## src/rtl/uart_pkg.sv

```systemverilog
// Shared definitions for the buffered UART transmitter.
// Holds the transmitter state encoding, the idle level of the serial line
// and the default frame/FIFO parameters used by uart_tx_buffered.
package uart_pkg;

  localparam int DEF_DATA_BITS  = 8;
  localparam int DEF_FIFO_DEPTH = 8;
  localparam int DEF_STOP_BITS  = 1;

  localparam logic LINE_IDLE = 1'b1;

  typedef enum logic [2:0] {
    IDLE,
    START,
    DATA,
    PARITY,
    STOP
  } tx_state_t;

endpackage

```

## src/rtl/uart_tx_fifo.sv

```systemverilog
// Synchronous FIFO feeding the UART transmitter.
// Ports:
//   clk, reset   clock and asynchronous active-high reset
//   push, wdata  write request and data; ignored while full (even on a pop)
//   pop, rdata   read request; rdata shows the head entry combinationally
//   full, empty  occupancy flags decoded from the registered count
//   count        current occupancy, 0..DEPTH
// DEPTH must be a power of two so the pointers wrap by natural overflow.
module uart_tx_fifo
  import uart_pkg::*;
#(
  parameter int WIDTH = DEF_DATA_BITS,
  parameter int DEPTH = DEF_FIFO_DEPTH
) (
  input  logic                     clk,
  input  logic                     reset,
  input  logic                     push,
  input  logic [WIDTH-1:0]         wdata,
  input  logic                     pop,
  output logic [WIDTH-1:0]         rdata,
  output logic                     full,
  output logic                     empty,
  output logic [$clog2(DEPTH):0]   count
);

  localparam int AW = $clog2(DEPTH);
  localparam logic [AW-1:0] PTR_ONE = 1;
  localparam logic [AW:0]   CNT_ONE = 1;
  localparam logic [AW:0]   CNT_MAX = DEPTH;

  logic [WIDTH-1:0] mem_q [DEPTH];
  logic [AW-1:0]    wr_ptr_q, wr_ptr_d;
  logic [AW-1:0]    rd_ptr_q, rd_ptr_d;
  logic [AW:0]      count_q, count_d;
  logic             do_push, do_pop;

  assign full    = (count_q == CNT_MAX);
  assign empty   = (count_q == '0);
  assign count   = count_q;
  assign rdata   = mem_q[rd_ptr_q];
  assign do_push = push && !full;
  assign do_pop  = pop && !empty;

  always_comb begin
    wr_ptr_d = wr_ptr_q;
    rd_ptr_d = rd_ptr_q;
    count_d  = count_q;
    if (do_push) wr_ptr_d = wr_ptr_q + PTR_ONE;
    if (do_pop)  rd_ptr_d = rd_ptr_q + PTR_ONE;
    if (do_push && !do_pop)      count_d = count_q + CNT_ONE;
    else if (!do_push && do_pop) count_d = count_q - CNT_ONE;
  end

  always_ff @(posedge clk or posedge reset) begin
    if (reset) begin
      wr_ptr_q <= '0;
      rd_ptr_q <= '0;
      count_q  <= '0;
    end else begin
      wr_ptr_q <= wr_ptr_d;
      rd_ptr_q <= rd_ptr_d;
      count_q  <= count_d;
    end
  end

  // Storage carries data only, so it is left out of reset.
  always_ff @(posedge clk) begin
    if (do_push) mem_q[wr_ptr_q] <= wdata;
  end

endmodule

```

## src/rtl/uart_tx_buffered.sv

```systemverilog
// Buffered UART transmitter (8N1 by default, 8E1 with UART_TX_PARITY_EN).
// Bytes enter a FIFO through a valid/ready handshake and are serialised
// LSB-first, one bit period per baud_tick pulse, with back-to-back frames
// sent without an idle gap while the FIFO holds data.
// Ports:
//   clk, reset   clock and asynchronous active-high reset
//   baud_tick    one-cycle pulse; each pulse ends the current bit period
//   tx_data      byte to send, written when tx_valid && tx_ready
//   tx_valid     tx_data is valid
//   tx_ready     FIFO not full
//   tx           registered serial line, idle high
//   busy         a frame is in progress
//   fifo_count   current FIFO occupancy
// Build option: define UART_TX_PARITY_EN to append an even parity bit
// after the MSB.
module uart_tx_buffered
  import uart_pkg::*;
#(
  parameter int DATA_BITS  = DEF_DATA_BITS,
  parameter int FIFO_DEPTH = DEF_FIFO_DEPTH,
  parameter int STOP_BITS  = DEF_STOP_BITS
) (
  input  logic                          clk,
  input  logic                          reset,
  input  logic                          baud_tick,
  input  logic [DATA_BITS-1:0]          tx_data,
  input  logic                          tx_valid,
  output logic                          tx_ready,
  output logic                          tx,
  output logic                          busy,
  output logic [$clog2(FIFO_DEPTH):0]   fifo_count
);

  localparam int CNT_W = $clog2(DATA_BITS);
  localparam logic [CNT_W-1:0] BIT_LAST = CNT_W'(DATA_BITS - 1);
  localparam logic [CNT_W-1:0] BIT_ONE  = 1;
  // Index of the final stop-bit period (0 for one stop bit, 1 for two).
  localparam logic STOP_LAST = (STOP_BITS == 2);

  tx_state_t            state_q, state_d;
  logic                 tx_q, tx_d;
  logic                 busy_q, busy_d;
  logic [CNT_W-1:0]     bit_cnt_q, bit_cnt_d;
  logic                 stop_cnt_q, stop_cnt_d;
  logic [DATA_BITS-1:0] shift_q, shift_d;
`ifdef UART_TX_PARITY_EN
  logic                 parity_q, parity_d;
`endif

  logic                 fifo_push, fifo_pop;
  logic                 fifo_full, fifo_empty;
  logic [DATA_BITS-1:0] fifo_rdata;

  assign tx_ready  = !fifo_full;
  assign fifo_push = tx_valid && tx_ready;
  assign tx        = tx_q;
  assign busy      = busy_q;

  uart_tx_fifo #(
    .WIDTH (DATA_BITS),
    .DEPTH (FIFO_DEPTH)
  ) u_fifo (
    .clk   (clk),
    .reset (reset),
    .push  (fifo_push),
    .wdata (tx_data),
    .pop   (fifo_pop),
    .rdata (fifo_rdata),
    .full  (fifo_full),
    .empty (fifo_empty),
    .count (fifo_count)
  );

  always_comb begin
    state_d    = state_q;
    tx_d       = tx_q;
    bit_cnt_d  = bit_cnt_q;
    stop_cnt_d = stop_cnt_q;
    shift_d    = shift_q;
    fifo_pop   = 1'b0;
`ifdef UART_TX_PARITY_EN
    parity_d   = parity_q;
`endif
    if (baud_tick) begin
      case (state_q)
        IDLE: begin
          if (!fifo_empty) begin
            fifo_pop = 1'b1;
            shift_d  = fifo_rdata;
`ifdef UART_TX_PARITY_EN
            parity_d = ^fifo_rdata;
`endif
            tx_d     = 1'b0;
            state_d  = START;
          end else begin
            tx_d = LINE_IDLE;
          end
        end
        START: begin
          tx_d      = shift_q[0];
          bit_cnt_d = '0;
          state_d   = DATA;
        end
        DATA: begin
          if (bit_cnt_q == BIT_LAST) begin
            stop_cnt_d = 1'b0;
`ifdef UART_TX_PARITY_EN
            tx_d    = parity_q;
            state_d = PARITY;
`else
            tx_d    = LINE_IDLE;
            state_d = STOP;
`endif
          end else begin
            // shift_q[1] becomes the next bit once the register shifts.
            shift_d   = shift_q >> 1;
            tx_d      = shift_q[1];
            bit_cnt_d = bit_cnt_q + BIT_ONE;
          end
        end
`ifdef UART_TX_PARITY_EN
        PARITY: begin
          tx_d       = LINE_IDLE;
          stop_cnt_d = 1'b0;
          state_d    = STOP;
        end
`endif
        STOP: begin
          if (stop_cnt_q == STOP_LAST) begin
            // Chain straight into the next start bit when data is waiting.
            if (!fifo_empty) begin
              fifo_pop = 1'b1;
              shift_d  = fifo_rdata;
`ifdef UART_TX_PARITY_EN
              parity_d = ^fifo_rdata;
`endif
              tx_d     = 1'b0;
              state_d  = START;
            end else begin
              tx_d    = LINE_IDLE;
              state_d = IDLE;
            end
          end else begin
            stop_cnt_d = 1'b1;
          end
        end
        default: begin
          tx_d    = LINE_IDLE;
          state_d = IDLE;
        end
      endcase
    end
    busy_d = (state_d != IDLE);
  end

  always_ff @(posedge clk or posedge reset) begin
    if (reset) begin
      state_q    <= IDLE;
      tx_q       <= LINE_IDLE;
      busy_q     <= 1'b0;
      bit_cnt_q  <= '0;
      stop_cnt_q <= 1'b0;
    end else begin
      state_q    <= state_d;
      tx_q       <= tx_d;
      busy_q     <= busy_d;
      bit_cnt_q  <= bit_cnt_d;
      stop_cnt_q <= stop_cnt_d;
    end
  end

  // Payload registers hold data only and are not reset.
  always_ff @(posedge clk) begin
    shift_q  <= shift_d;
`ifdef UART_TX_PARITY_EN
    parity_q <= parity_d;
`endif
  end

endmodule

```

## config.mk

```make
export PLATFORM = ihp-sg13g2
export DESIGN_NAME = uart_tx_buffered
export DESIGN_NICKNAME = d
export VERILOG_FILES = /design/src/rtl/uart_pkg.sv /design/src/rtl/uart_tx_fifo.sv /design/src/rtl/uart_tx_buffered.sv
export SDC_FILE = /design/constraint.sdc
export NUM_CORES = 1
export LEC_CHECK = 0
export ABC_AREA = 1
export BUFFER_PORTS_ARGS = -buffer_cell sg13g2_buf_2
export CORE_MARGIN = 22
export CORE_UTILIZATION = 50
export CTS_BUF_LIST = sg13g2_buf_8
export CTS_CLUSTER_SIZE = 8
export DETAILED_ROUTE_END_ITERATION = 8
export PLACE_DENSITY = 0.69
export SLEW_MARGIN = 25
export SYNTH_ARGS = -nofsm -noshare
export SYNTH_HDL_FRONTEND = slang
export SYNTH_SLANG_ARGS = --single-unit
```

## constraint.sdc

```tcl
create_clock -name clk -period 2.1 [get_ports clk]
set_input_delay 0.21 -clock clk [delete_from_list [all_inputs] [get_ports clk]]
set_output_delay 0.21 -clock clk [all_outputs]
set_load 0.005 [all_outputs]
```

==> parameters.txt, run 1 <==
Parameter                              Value

Die
  Initial standard-cell utilization of the core ... 51.56%
  Horizontal die dimension ... 168.3 um
  Floorplan die area ... 28320 um^2
  Placeable core area ... 14980 um^2
  Standard-cell rows ... 32
  I/O pin total ... 19
  Tap Count ... 0
  Die height ... 168.3 um

CTS
  Worst-skew pair later-pin latency ... 0.23 ns
  H-tree levels ... 4
  Total clock sinks ... 90
  Total CTS buffers ... 17
  Clock root cell ... buf_8
  Post-CTS setup buffers ... 0
  CTS tree ... built
  Clock-pin transition on the worst setup and hold timing paths ... 0.03 ns
  Count of instances resized after the clock tree is built ... 0
  Maximum root-to-sink buffer count ... 2
  Hold buffer count at cts ... 0

Route
  Post-route DRC ... 0
  Detailed-router iteration count before antenna repair ... 4
  Residual antenna-violating net count after detailed routing ... 0
  Avg WL per Cell ... 21.94 um
  Routed Wire Length ... 13040 um
  Number of design-rule violations left by the first detailed-router iteration ... 165
  Via count normalized by instance count ... 5.594
  Vias after detailed routing ... 3323

Worst setup path
  Logic depth of the worst register-to-register path ... 8
  Worst Path Class, Setup ... flop to flop
  Critical R2R Launch ... u_fifo.count[1]
  Kind of end point of the critical path ... flop
  Data required time of the worst path ... 2.19 ns
  Critical path fanouts, max ... 8
  Worst R2R Setup Slack ... 0.70 ns
  Capturing point of the worst reg2reg path ... u_fifo.mem_q[1][4]
  Signal arrival time at the worst endpoint ... 1.49 ns
  Critical path startpoint category ... flop

Hold path
  Hold-critical path depth ... 2
  Startpoint of the worst hold path ... baud_tick
  End point of the worst hold path ... tx
  Path class of the lowest-slack min-delay path ... primary input to flop

Synth
  Post-Syn Area ... 7724 um^2
  Mapped Avg Cell Area ... 16.36 um^2
  Leading cell types by total area after synthesis ... dfrbpq_1, nand2_1, o21ai_1
  Yosys top cell area share ... 57.09%
  Cell taking the most area after synthesis ... dfrbpq_1
  Number of cells produced by synthesis ... 472
  Count of different cell masters after synthesis ... 25
  Number of warnings reported in the yosys synthesis log ... 1
  Sequential element share of the synthesized area ... 57.09%
  Synth Register Bits ... 90

Place
  Post-placement cell area ... 8364 um^2
  Setup slack after placement ... 0.6994 ns
  Placer congestion estimate ... 0.5031
  Half-perimeter wire length after detailed placement ... 9991 um
  Port bufs ... 18

Cells and area
  N_diodes ... 0
  Layout fillers ... 831
  Synthesis-to-finish area growth ... 13.91%
  Share of cells above drive strength 1 ... 8.418%
  Layout Cell Area excl Fill ... 8798 um^2
  Utilization after layout ... 58.73%
  Final nets ... 602

GRT
  Global-route usage over all layers ... 6.439%
  Number of antenna violations at the first check in global routing ... 0
  Overall overflow remaining after global route ... 0
  Vias in the first global route ... 3334
  Maximum number of pins on one net before global-route repair ... 17
  First-pass GRT wire length ... 20700 um

Status
  Violations in the final reports ... fanout limit
  Result of the run ... finished with violations

STA
  Setup TNS ... 0 ns
  Actual slew at the worst max-slew pin ... 0.2662 ns
  Slew HR ... 89.38%
  Portion of the clock cycle consumed by the worst path in the final layout ... 66.73%
  Post-route worst hold slack ... 0.1431 ns
  Max-slew violations ... 0
  Smallest setup slack after layout ... 0.6986 ns
  Clock skew ... 0.004931 ns
  Final hold violation count ... 0
  Final setup violating endpoints ... 0
  Period minus WS final ... 1.401 ns
  Unrepaired setup endpoints after global routing ... no
  Highest attainable clock frequency ... 713.6 MHz
  Max-fanout violation count ... 1

Power and ir drop
  VDD IR-drop max ... 10110 uV
  Static leakage ... 424.4 nW
  Total power density per cell area ... 717.7 nW/um^2

Run
  MaxCap Viol Count ... 0
[metrics by stage]
stage / total power, W / instances
2_1_floorplan: 0.004847 / 543
3_3_place_gp: 0.005239 / 571
3_5_place_dp: 0.005304 / 571
4_1_cts: 0.006343 / 594
5_1_grt: 0.006684 / 594
6_report: 0.006314 / 594
[critical path, stage by stage, from the launching register on]
cell and delay [ns]:
dfrbpq_1 0.25, nor2_2 0.11, a21oi_2 0.17, nand2_2 0.10, inv_1 0.14, nand2_2 0.08
buf_1 0.14, buf_1 0.16, o21ai_1 0.12
[final cells by class]
class	instances	area, um^2	share of cell area, %
Clock buffer	17	401.0	4.558
Clock inverter	6	32.66	0.3712
Inverter	44	241.3	2.743
Multi-Input combinational cell	317	2811	31.94
Sequential cell	90	4409	50.11
Tie cell	72	522.5	5.939
Timing Repair Buffer	48	381.0	4.331
[flip-flops by register name (all words and copies together), names as in the netlist]
| name | count |
|---|---|
| u_fifo.count | 4 |
| u_fifo.mem_q | 64 |
| tx | 1 |
| shift_q | 8 |
| bit_cnt_q | 3 |
| u_fifo.rd_ptr_q | 3 |
| state_q | 3 |
| busy | 1 |
| u_fifo.wr_ptr_q | 3 |
[synth_stat cells]
| master | instances |
|---|---|
| nand2_1 | 94 |
| dfrbpq_1 | 90 |
| o21ai_1 | 70 |
| nand3_1 | 44 |
| inv_1 | 43 |
| nand2b_1 | 27 |
| a21oi_1 | 26 |
| a22oi_1 | 18 |
| buf_4 | 9 |
| nand2_2 | 9 |
| nor2_1 | 8 |
| xnor2_1 | 8 |
| buf_1 | 6 |
| buf_2 | 4 |
| nor2b_1 | 3 |
| a21oi_2 | 2 |
| nand3b_1 | 2 |
| nor2_2 | 2 |
| and2_1 | 1 |
| buf_16 | 1 |
| inv_2 | 1 |
| nand4_1 | 1 |
| nor2b_2 | 1 |
| nor3_1 | 1 |
| tiehi | 1 |
[worst max path at each step]
stage | start | to | slack (ns) | cells past startpoint
finish | u_fifo.count[1] | u_fifo.mem_q[1][4] | 0.70 | 8
global route | u_fifo.count[1] | u_fifo.mem_q[1][4] | 0.54 | 8
CTS | u_fifo.count[1] | u_fifo.mem_q[1][4] | 0.69 | 8
detailed placement | u_fifo.count[1] | u_fifo.mem_q[1][4] | 0.70 | 8
global placement | u_fifo.count[1] | u_fifo.mem_q[1][3] | 0.79 | 8
floorplan | u_fifo.count[1] | u_fifo.mem_q[2][7] | 1.01 | 9
[report_power, final]
part           switching [W]  internal, W
clock network       0.000426     0.000598
registers           0.000323      0.00339
logic               0.000944     0.000634
total                0.00169      0.00462
[cells in the final DEF, fill, tap and decap left out, types with 3 or more instances in the layout]
cell	count
tiehi	72
buf_1	30
inv_1	49
nor2_1	8
o21ai_1	70
a22oi_1	18
nand2b_1	27
a21oi_1	26
nand2_2	9
buf_8	17
dfrbpq_1	90
buf_2	18
xnor2_1	8
nand2_1	94
nand3_1	44
nor2b_1	3
[kinds of logic after synthesis]
group,count (synthesis),share of synthesized area [%]
other cells,1,0.09397
xor+xnor,8,1.504
buf+inv,64,6.437
compound gates,116,14.18
simple gates,193,20.70
flops,90,57.09
[routing by layer]
metal | wire length [um] | part of all wire, % | track usage, %
Metal3 | 5891 | 45 | 10.62
Metal2 | 7012 | 54 | 15.71
Metal4 | 131 | 1.0 | 0
Metal5 | 0 | 0 | 0
Power figures use the tool's default switching activity.
==> run 2, diff against run 1 <==
ABC_AREA = 0   (was 1)
PLACE_DENSITY = 0.72   (was 0.69)
clock period = 1.1 ns   (was 2.1 ns; I/O delays follow)
==> run 2 against run 1 <==
Critical path type unchanged. Die area is 1.8% higher. Global-route usage down 0.24 points. Power grew 110%. Sequential share of layout area down 3.1 points. Hold slack got worse by 0.015 ns. Critical endpoint is now shift_q[6]. Via count fell by 15%. Sequential power is 98% higher. Final area rose by 6.8%. The flow still finishes with violations (fanout limit). Register-to-register slack got worse by 0.70 ns. Core utilization up 1.4 points.
==> parameters.txt, run 2 <==
Parameter                              Value

Status
  Result of the run ... finished with violations
  Violations in the final reports ... fanout limit

Synth
  Count of different cell masters after synthesis ... 37 (+48%)
  Synth Register Bits ... 90 (unchanged)
  Most frequent cells after synthesis ... dfrbpq_1, mux2_1, inv_1
  Sequential element share of the synthesized area ... 55.71% (-1.4 points)
  Number of warnings reported in the yosys synthesis log ... 1 (unchanged)
  Number of cells produced by synthesis ... 327 (-31%)
  Post-Syn Area ... 7914 um^2 (+2.5%)
  Leading cell types by total area after synthesis ... dfrbpq_1, mux2_1, mux4_1
  Commonest register cell after synthesis ... dfrbpq_1
  Most instantiated library cell after synthesis ... dfrbpq_1
  Mapped Avg Cell Area ... 24.20 um^2 (+48%)
  Yosys top cell area share ... 55.71% (-1.4 points)
  Cell taking the most area after synthesis ... dfrbpq_1

CTS
  Clock root cell ... buf_8
  Maximum root-to-sink buffer count ... 2 (unchanged)
  CTS tree ... built
  H-tree levels ... 4 (unchanged)
  Total clock sinks ... 90 (unchanged)
  Hold buffer count at cts ... 0 (unchanged)
  Total CTS buffers ... 17 (unchanged)
  Worst-skew pair later-pin latency ... 0.23 ns (about the same)
  Clock-pin transition on the worst setup and hold timing paths ... 0.03 ns (about the same)

STA
  Slew HR ... 85.97% (-3.4 points)
  Max-fanout violation count ... 1 (unchanged)
  Period minus WS final ... 1.097 ns (-0.3044 ns)
  Setup TNS ... 0 ns (unchanged)
  Clock skew ... 0.003740 ns (-0.001190 ns)
  Actual slew at the worst max-slew pin ... 0.3519 ns (+0.08568 ns)
  Highest attainable clock frequency ... 911.6 MHz (+28%)
  Smallest setup slack after layout ... 0.003038 ns (-0.6956 ns)
  Final hold violation count ... 0 (unchanged)
  Max-slew violations ... 0 (unchanged)
  Final setup violating endpoints ... 0 (unchanged)
  Unrepaired setup endpoints after global routing ... yes
  Portion of the clock cycle consumed by the worst path in the final layout ... 99.72% (+33 points)

Worst setup path
  Signal arrival time at the worst endpoint ... 1.19 ns (-0.30 ns)
  Cell-by-cell trace of the critical path ... buf_1 -> or4_1 -> a22oi_1 -> buf_2 -> or4_2 -> nand3_1
  Critical R2R Launch ... u_fifo.count[1]
  Capturing point of the worst reg2reg path ... shift_q[6]
  Worst R2R Setup Slack ... 0.003 ns (-0.70 ns)
  Buffers and inverters on the worst path ... 2 (-1)
  Logic depth of the worst register-to-register path ... 6 (-2)
  Critical path fanouts, max ... 8 (unchanged)
  Kind of end point of the critical path ... flop
  Crit-path leading delay family ... simple AND/OR/NAND/NOR gates
  Data required time of the worst path ... 1.19 ns (-1.00 ns)
  Critical path startpoint category ... flop
  Crit-path max cell delay ... 0.20 ns (-0.05 ns)
  Worst Path Class, Setup ... flop to flop
  Critical path's slowest cell ... or4_1

Route
  Detailed-router iteration count before antenna repair ... 4 (unchanged)
  Residual antenna-violating net count after detailed routing ... 0 (unchanged)
  Avg WL per Cell ... 26.73 um (+22%)
  Vias after detailed routing ... 2836 (-15%)
  Number of design-rule violations left by the first detailed-router iteration ... 133 (-19%)
  Routed Wire Length ... 12750 um (-2.2%)
  Via count normalized by instance count ... 5.945 (+6.3%)
  Post-route DRC ... 0 (unchanged)

Die
  I/O pin total ... 19 (unchanged)
  Tap Count ... 0 (unchanged)
  Initial standard-cell utilization of the core ... 50.64% (-0.92 points)
  Horizontal die dimension ... 169.8 um (+0.90%)
  Floorplan die area ... 28840 um^2 (+1.8%)
  Standard-cell rows ... 33 (+3.1%)
  Placeable core area ... 15630 um^2 (+4.3%)
  Die height ... 169.8 um (+0.90%)

Power and ir drop
  Static leakage ... 455.1 nW (+7.2%)
  VDD IR-drop max ... 14310 uV (+41%)
  Total power density per cell area ... 1410 nW/um^2 (+96%)

Cells and area
  Biggest register ... u_fifo.mem_q
  Largest register FFs ... 64 (unchanged)
  N_diodes ... 0 (unchanged)
  Share of cells above drive strength 1 ... 17.19% (+8.8 points)
  Leading cell type in the layout, fill and taps excluded ... dfrbpq_1
  Highest-count cells in the layout ignoring fill and taps ... dfrbpq_1, tiehi, mux2_1
  Synthesis-to-finish area growth ... 18.73%
  Final nets ... 485 (-19%)

Place
  Placer congestion estimate ... 0.4706 (-6.5%)
  Port bufs ... 18 (unchanged)
  Half-perimeter wire length after detailed placement ... 9423 um (-5.7%)
  Setup slack after placement ... -0.04226 ns (-0.7417 ns)

GRT
  First-pass GRT wire length ... 19940 um (-3.7%)
  Number of antenna violations at the first check in global routing ... 0 (unchanged)
  Global-route usage over all layers ... 6.196% (-0.24 points)
  Maximum number of pins on one net before global-route repair ... 17 (unchanged)
  Vias in the first global route ... 2973 (-11%)
  Overall overflow remaining after global route ... 0 (unchanged)

Hold path
  Startpoint of the worst hold path ... tx_data[7]
  End point of the worst hold path ... u_fifo.mem_q[7][7]
  Hold-critical path depth ... 2 (unchanged)
  Path class of the lowest-slack min-delay path ... primary input to flop

Run
  MaxCap Viol Count ... 0 (unchanged)
## run 2: changes by cell type after synthesis, sizes merged, moves of 7 or more
cell	previous run	this run
nand2b	27	4
mux4	0	16
inv	44	17
nor2	10	3
a21oi	28	11
mux2	0	65
a22oi	18	9
o21ai	70	11
nand3	44	14
or4	0	9
nand2	103	6
## run 2: how the worst max path moves through the flow
stage	from	endpoint	slack (ns)	cells after the start
floorplan	u_fifo.count[1]	shift_q[5]	0.06	7
global placement	u_fifo.count[0]	u_fifo.mem_q[4][3]	-0.01	5
detailed placement	u_fifo.count[1]	shift_q[6]	-0.04	7
CTS	u_fifo.count[2]	u_fifo.mem_q[7][6]	0.0006	6
global route	u_fifo.count[0]	u_fifo.mem_q[1][1]	-0.08	6
finish	u_fifo.count[1]	shift_q[6]	0.003	6
## run 2: where the power goes
part	switching, W	total, W	internal (W)
clock network	0.000820	0.00196	0.00114
registers	0.000664	0.00733	0.00667
logic	0.00159	0.00396	0.00237
## run 2: final cells by class
cell class                      instances  area, um^2
Tie cell                               72       522.5
Sequential cell                        90        4416
Clock buffer                           17       401.0
Fill cell                             761        6231
Multi-Input combinational cell        196        3086
Clock inverter                          6       32.66
Timing Repair Buffer                   79       845.5
Inverter                               17       92.53
## run 2: metrics by stage
step           utilization, %  total power, W  cell area (um^2)  std cells  hold slack (ns)
2_1_floorplan               -         0.01020              8430        398           0.2392
3_3_place_gp            56.22         0.01100              8785        446           0.2817
3_5_place_dp            56.22         0.01115              8785        446           0.2927
4_1_cts                 59.27         0.01318              9263        474           0.1150
5_1_grt                 60.13         0.01388              9397        477           0.1155
6_report                60.13         0.01325              9397        477           0.1281
## run 2: kinds of logic after synthesis
logic type	count (synthesis)	share of synthesized area, %
flops	90	55.71
other cells	1	0.09170
compound gates	38	5.017
simple gates	69	9.537
buf+inv	40	5.571
xor+xnor	8	1.467
mux	81	22.61
## run 2: what timing repair did
item                                    4_1_cts  5_1_grt
endpoints found under the setup margin       51       76
resized for setup                             2       18
pin swaps                                     7        8
cloned                                        0        0
setup buffers                                 5        6
endpoints found under the hold margin         0        0
## run 2: per-layer routing
layer / part of all wire [%] / vias to the layer above / routed length [um] / track usage [%]
Metal1: - / 1525 / - / -
Metal2: 57 / 1272 / 7323 / 16.66
Metal3: 40 / 39 / 5153 / 8.973
Metal4: 2.2 / 0 / 275 / 0.09494
Metal5: 0 / - / 0 / 0
==> run 3, diff against run 2 <==
SLEW_MARGIN = 10   (was 25)
SYNTH_HIERARCHICAL = 1   (was not set)
==> run 3 against run 2 <==
The flow finishes with violations (fanout limit, setup timing). Fmax decreased by 5.6%. Synthesized cell count is 1.2% lower. Hold slack worse by 0.038 ns. Sequential cell count unchanged. Wire length shrank 5.6%. Clock-buffer cell count did not move. Via count fell by 2.6%. Sequential power decreased by 0.5%. Final area increased by 0.25%. Critical path type unchanged. Critical endpoint is now u_fifo/count[1]. Highest routed layer unchanged.
==> parameters.txt, run 3 <==
Parameter                              Value

Status
  Result of the run ... finished with violations
  Violations in the final reports ... fanout limit, setup timing

STA
  Portion of the clock cycle consumed by the worst path in the final layout ... 105.6% (+5.9 points)
  Final setup violating endpoints ... 58 (+58)
  Smallest setup slack after layout ... -0.06160 ns (-0.06464 ns)
  Slew HR ... 90.87% (+4.9 points)
  Setup TNS ... -1.224 ns (-1.224 ns)
  Period minus WS final ... 1.162 ns (+0.06464 ns)
  Final hold violation count ... 0 (unchanged)
  Clock skew ... 0.007362 ns (+0.003622 ns)
  Max-fanout violation count ... 1 (unchanged)
  Unrepaired setup endpoints after global routing ... yes
  Max-slew violations ... 0 (unchanged)
  Highest attainable clock frequency ... 860.9 MHz (-5.6%)
  Actual slew at the worst max-slew pin ... 0.2288 ns (-0.1231 ns)

Route
  Routed Wire Length ... 12040 um (-5.6%)
  Routed length on Metal4 ... 128 um (-53%)
  Residual antenna-violating net count after detailed routing ... 0 (unchanged)
  DR WL Metal3 ... 4982 um (-3.3%)
  Number of design-rule violations left by the first detailed-router iteration ... 129 (-3.0%)
  Post-route DRC ... 0 (unchanged)
  Vias after detailed routing ... 2763 (-2.6%)
  Avg WL per Cell ... 25.02 um (-6.4%)
  Via count normalized by instance count ... 5.744 (-3.4%)
  Post-route Metal2 wirelength ... 6925 um (-5.4%)
  Detailed-router iteration count before antenna repair ... 4 (unchanged)

Worst setup path
  Crit-path leading delay family ... simple AND/OR/NAND/NOR gates
  Cell-by-cell trace of the critical path ... nor3_2 -> buf_2 -> nand2b_1 -> inv_2 -> nor3_2 -> nand2_2 -> inv_8 -> nor2_2 -> buf_1 -> nor2_1 -> a22oi_1
  Kind of end point of the critical path ... flop
  Most prevalent standard cell on the critical path ... nor3_2
  Worst R2R Setup Slack ... -0.06 ns (-0.06 ns)
  Worst Path Class, Setup ... flop to flop
  Critical path fanouts, max ... 6 (-2)
  Crit-path max cell delay ... 0.19 ns (about the same)
  Buffers and inverters on the worst path ... 4 (+2)
  Critical R2R Launch ... u_fifo/count[2]
  Data required time of the worst path ... 1.19 ns (about the same)
  Critical path's slowest cell ... dfrbpq_2
  Signal arrival time at the worst endpoint ... 1.25 ns (+0.06 ns)
  Capturing point of the worst reg2reg path ... u_fifo/count[1]
  Critical path startpoint category ... flop
  Count of cell instances traversed by the critical path ... 11 (+5)
  Logic depth of the worst register-to-register path ... 11 (+5)

GRT
  Metal4 layer usage reported by global route ... 0% (-0.095 points)
  Vias in the first global route ... 2943 (-1.0%)
  Metal2 track demand over resource ... 15.89% (-0.77 points)
  Maximum number of pins on one net before global-route repair ... 17 (unchanged)
  Overall overflow remaining after global route ... 0 (unchanged)
  Global-route usage over all layers ... 6.100% (-0.096 points)
  First-pass GRT wire length ... 19340 um (-3.0%)
  Metal3 Use GR ... 9.269% (+0.30 points)
  GRT busiest layer ... Metal2
  Number of antenna violations at the first check in global routing ... 0 (unchanged)

Hold path
  Hold-critical path depth ... 2 (unchanged)
  Path class of the lowest-slack min-delay path ... primary input to flop
  Startpoint of the worst hold path ... baud_tick
  End point of the worst hold path ... state_q[0]

Synth
  Yosys top cell area share ... 56.62% (+0.91 points)
  Leading cell types by total area after synthesis ... dfrbpq_1, mux2_1, mux4_1
  Post-Syn Area ... 7787 um^2 (-1.6%)
  Count of different cell masters after synthesis ... 35 (-5.4%)
  Sequential element share of the synthesized area ... 56.62% (+0.91 points)
  Most instantiated library cell after synthesis ... dfrbpq_1
  Mapped Avg Cell Area ... 24.11 um^2 (-0.39%)
  Synth Register Bits ... 90 (unchanged)
  Number of cells produced by synthesis ... 323 (-1.2%)
  Number of warnings reported in the yosys synthesis log ... 4 (+3)
  Cell taking the most area after synthesis ... dfrbpq_1
  Most frequent cells after synthesis ... dfrbpq_1, mux2_1, inv_1
  Commonest register cell after synthesis ... dfrbpq_1

CTS
  Maximum root-to-sink buffer count ... 2 (unchanged)
  Total CTS buffers ... 17 (unchanged)
  Clock root cell ... buf_8
  H-tree levels ... 4 (unchanged)
  Worst-skew pair later-pin latency ... 0.23 ns (about the same)
  Clock-pin transition on the worst setup and hold timing paths ... 0.03 ns (about the same)
  Total clock sinks ... 90 (unchanged)
  CTS tree ... built

Cells and area
  Share of cells above drive strength 1 ... 18.30% (+1.1 points)
  Leading cell type in the layout, fill and taps excluded ... dfrbpq_1
  Synthesis-to-finish area growth ... 20.97%
  Largest register FFs ... 64 (unchanged)
  Final nets ... 480 (-1.0%)
  N_diodes ... 0 (unchanged)
  Highest-count cells in the layout ignoring fill and taps ... dfrbpq_1, tiehi, mux2_1
  Biggest register ... u_fifo/mem_q

Die
  I/O pin total ... 19 (unchanged)
  Horizontal die dimension ... 168.8 um (-0.59%)
  Tap Count ... 0 (unchanged)
  Die height ... 168.8 um (-0.59%)
  Initial standard-cell utilization of the core ... 51.79% (+1.1 points)
  Placeable core area ... 15040 um^2 (-3.8%)
  Floorplan die area ... 28490 um^2 (-1.2%)
  Standard-cell rows ... 32 (-3.0%)

Place
  Port bufs ... 18 (unchanged)
  Half-perimeter wire length after detailed placement ... 8557 um (-9.2%)
  Placer congestion estimate ... 0.4976 (+5.7%)

Power and ir drop
  Static leakage ... 421.4 nW (-7.4%)
  VDD IR-drop max ... 17000 uV (+19%)
  Total power density per cell area ... 1416 nW/um^2 (+0.40%)
  Overall power consumption ... 0.01334 W (+0.65%)

Run
  MaxCap Viol Count ... 0 (unchanged)
-- run 3: cell types whose count changed after synthesis, sizes merged, moves of 5 or more --
cell / before / now
a22oi: 9 / 4
nand3: 14 / 7
or4: 9 / 0
nand2: 6 / 11
a221oi: 3 / 8
buf: 23 / 15
mux2: 65 / 72
nor2: 3 / 16
-- run 3: worst max-delay path by stage --
| stage | from | to |
|---|---|---|
| 2_1_floorplan | u_fifo/count[1] | u_fifo/mem_q[2][0] |
| 3_3_place_gp | u_fifo/count[2] | u_fifo/count[3] |
| 3_5_place_dp | u_fifo/count[2] | u_fifo/mem_q[3][7] |
| 4_1_cts | u_fifo/count[2] | u_fifo/mem_q[2][4] |
| 5_1_grt | u_fifo/count[2] | u_fifo/count[1] |
| 6_report | u_fifo/count[2] | u_fifo/count[1] |
-- run 3: cell families (layout without fill, tap and decap cells) --
group,after synthesis,after routing,synth area share (%)
buffers and inverters,35,123,4.357
xor gates and xnor gates,7,7,1.305
other,2,72,0.1864
and+or+nand+nor,68,68,8.341
AOI/OAI and AO/OA,33,33,4.588
muxes,88,88,24.60
DFF,90,90,56.62
-- run 3: what timing repair did --
action / CTS / global route
setup endpoints to repair: 77 / 81
setup buffers: 7 / 4
resized for setup: 12 / 10
pin swaps: 8 / 3
hold buffers: 0 / 0
gates cloned: 0 / 0
-- run 3: metrics by stage --
stage          util, %  cells  cell area [um^2]  worst slack [ns]  hold WS [ns]
2_1_floorplan        -    393              8341           -0.1902        0.1838
3_3_place_gp     58.23    438              8756          -0.07862        0.2945
3_5_place_dp     58.23    438              8756           -0.1288        0.2984
4_1_cts          62.19    477              9351          -0.04480       0.07944
5_1_grt          62.64    481              9420           -0.1625       0.08448
6_report         62.64    481              9420          -0.06160       0.08991
-- run 3: worst register-to-register path, stage by stage, from the launching register on --
cell      delay, ns
dfrbpq_2       0.19
nor3_2         0.12
buf_2          0.11
nand2b_1       0.07
inv_2          0.05
nor3_2         0.04
nand2_2        0.07
inv_8          0.04
nor2_2         0.10
buf_1          0.10
nor2_1         0.04
a22oi_1        0.10
-- run 3: cell type report --
| class | count | area (um^2) |
|---|---|---|
| Tie cell | 72 | 522.5 |
| Clock inverter | 15 | 81.65 |
| Fill cell | 704 | 5617 |
| Sequential cell | 90 | 4416 |
| Inverter | 20 | 128.8 |
| Clock buffer | 17 | 401.0 |
| Multi-Input combinational cell | 196 | 3092 |
| Timing Repair Buffer | 71 | 778.4 |
-- run 3: power breakdown --
part	total (W)	switching [W]	internal, W
Combinational	0.00404	0.00157	0.00247
Clock	0.00200	0.000837	0.00117
Sequential	0.00729	0.000620	0.00667
-- run 3: layer usage --
layer,up-vias,part of all wire [%]
Metal1,1488,-
Metal2,1238,58
Metal3,37,41
Metal4,0,1.1
Metal5,-,0
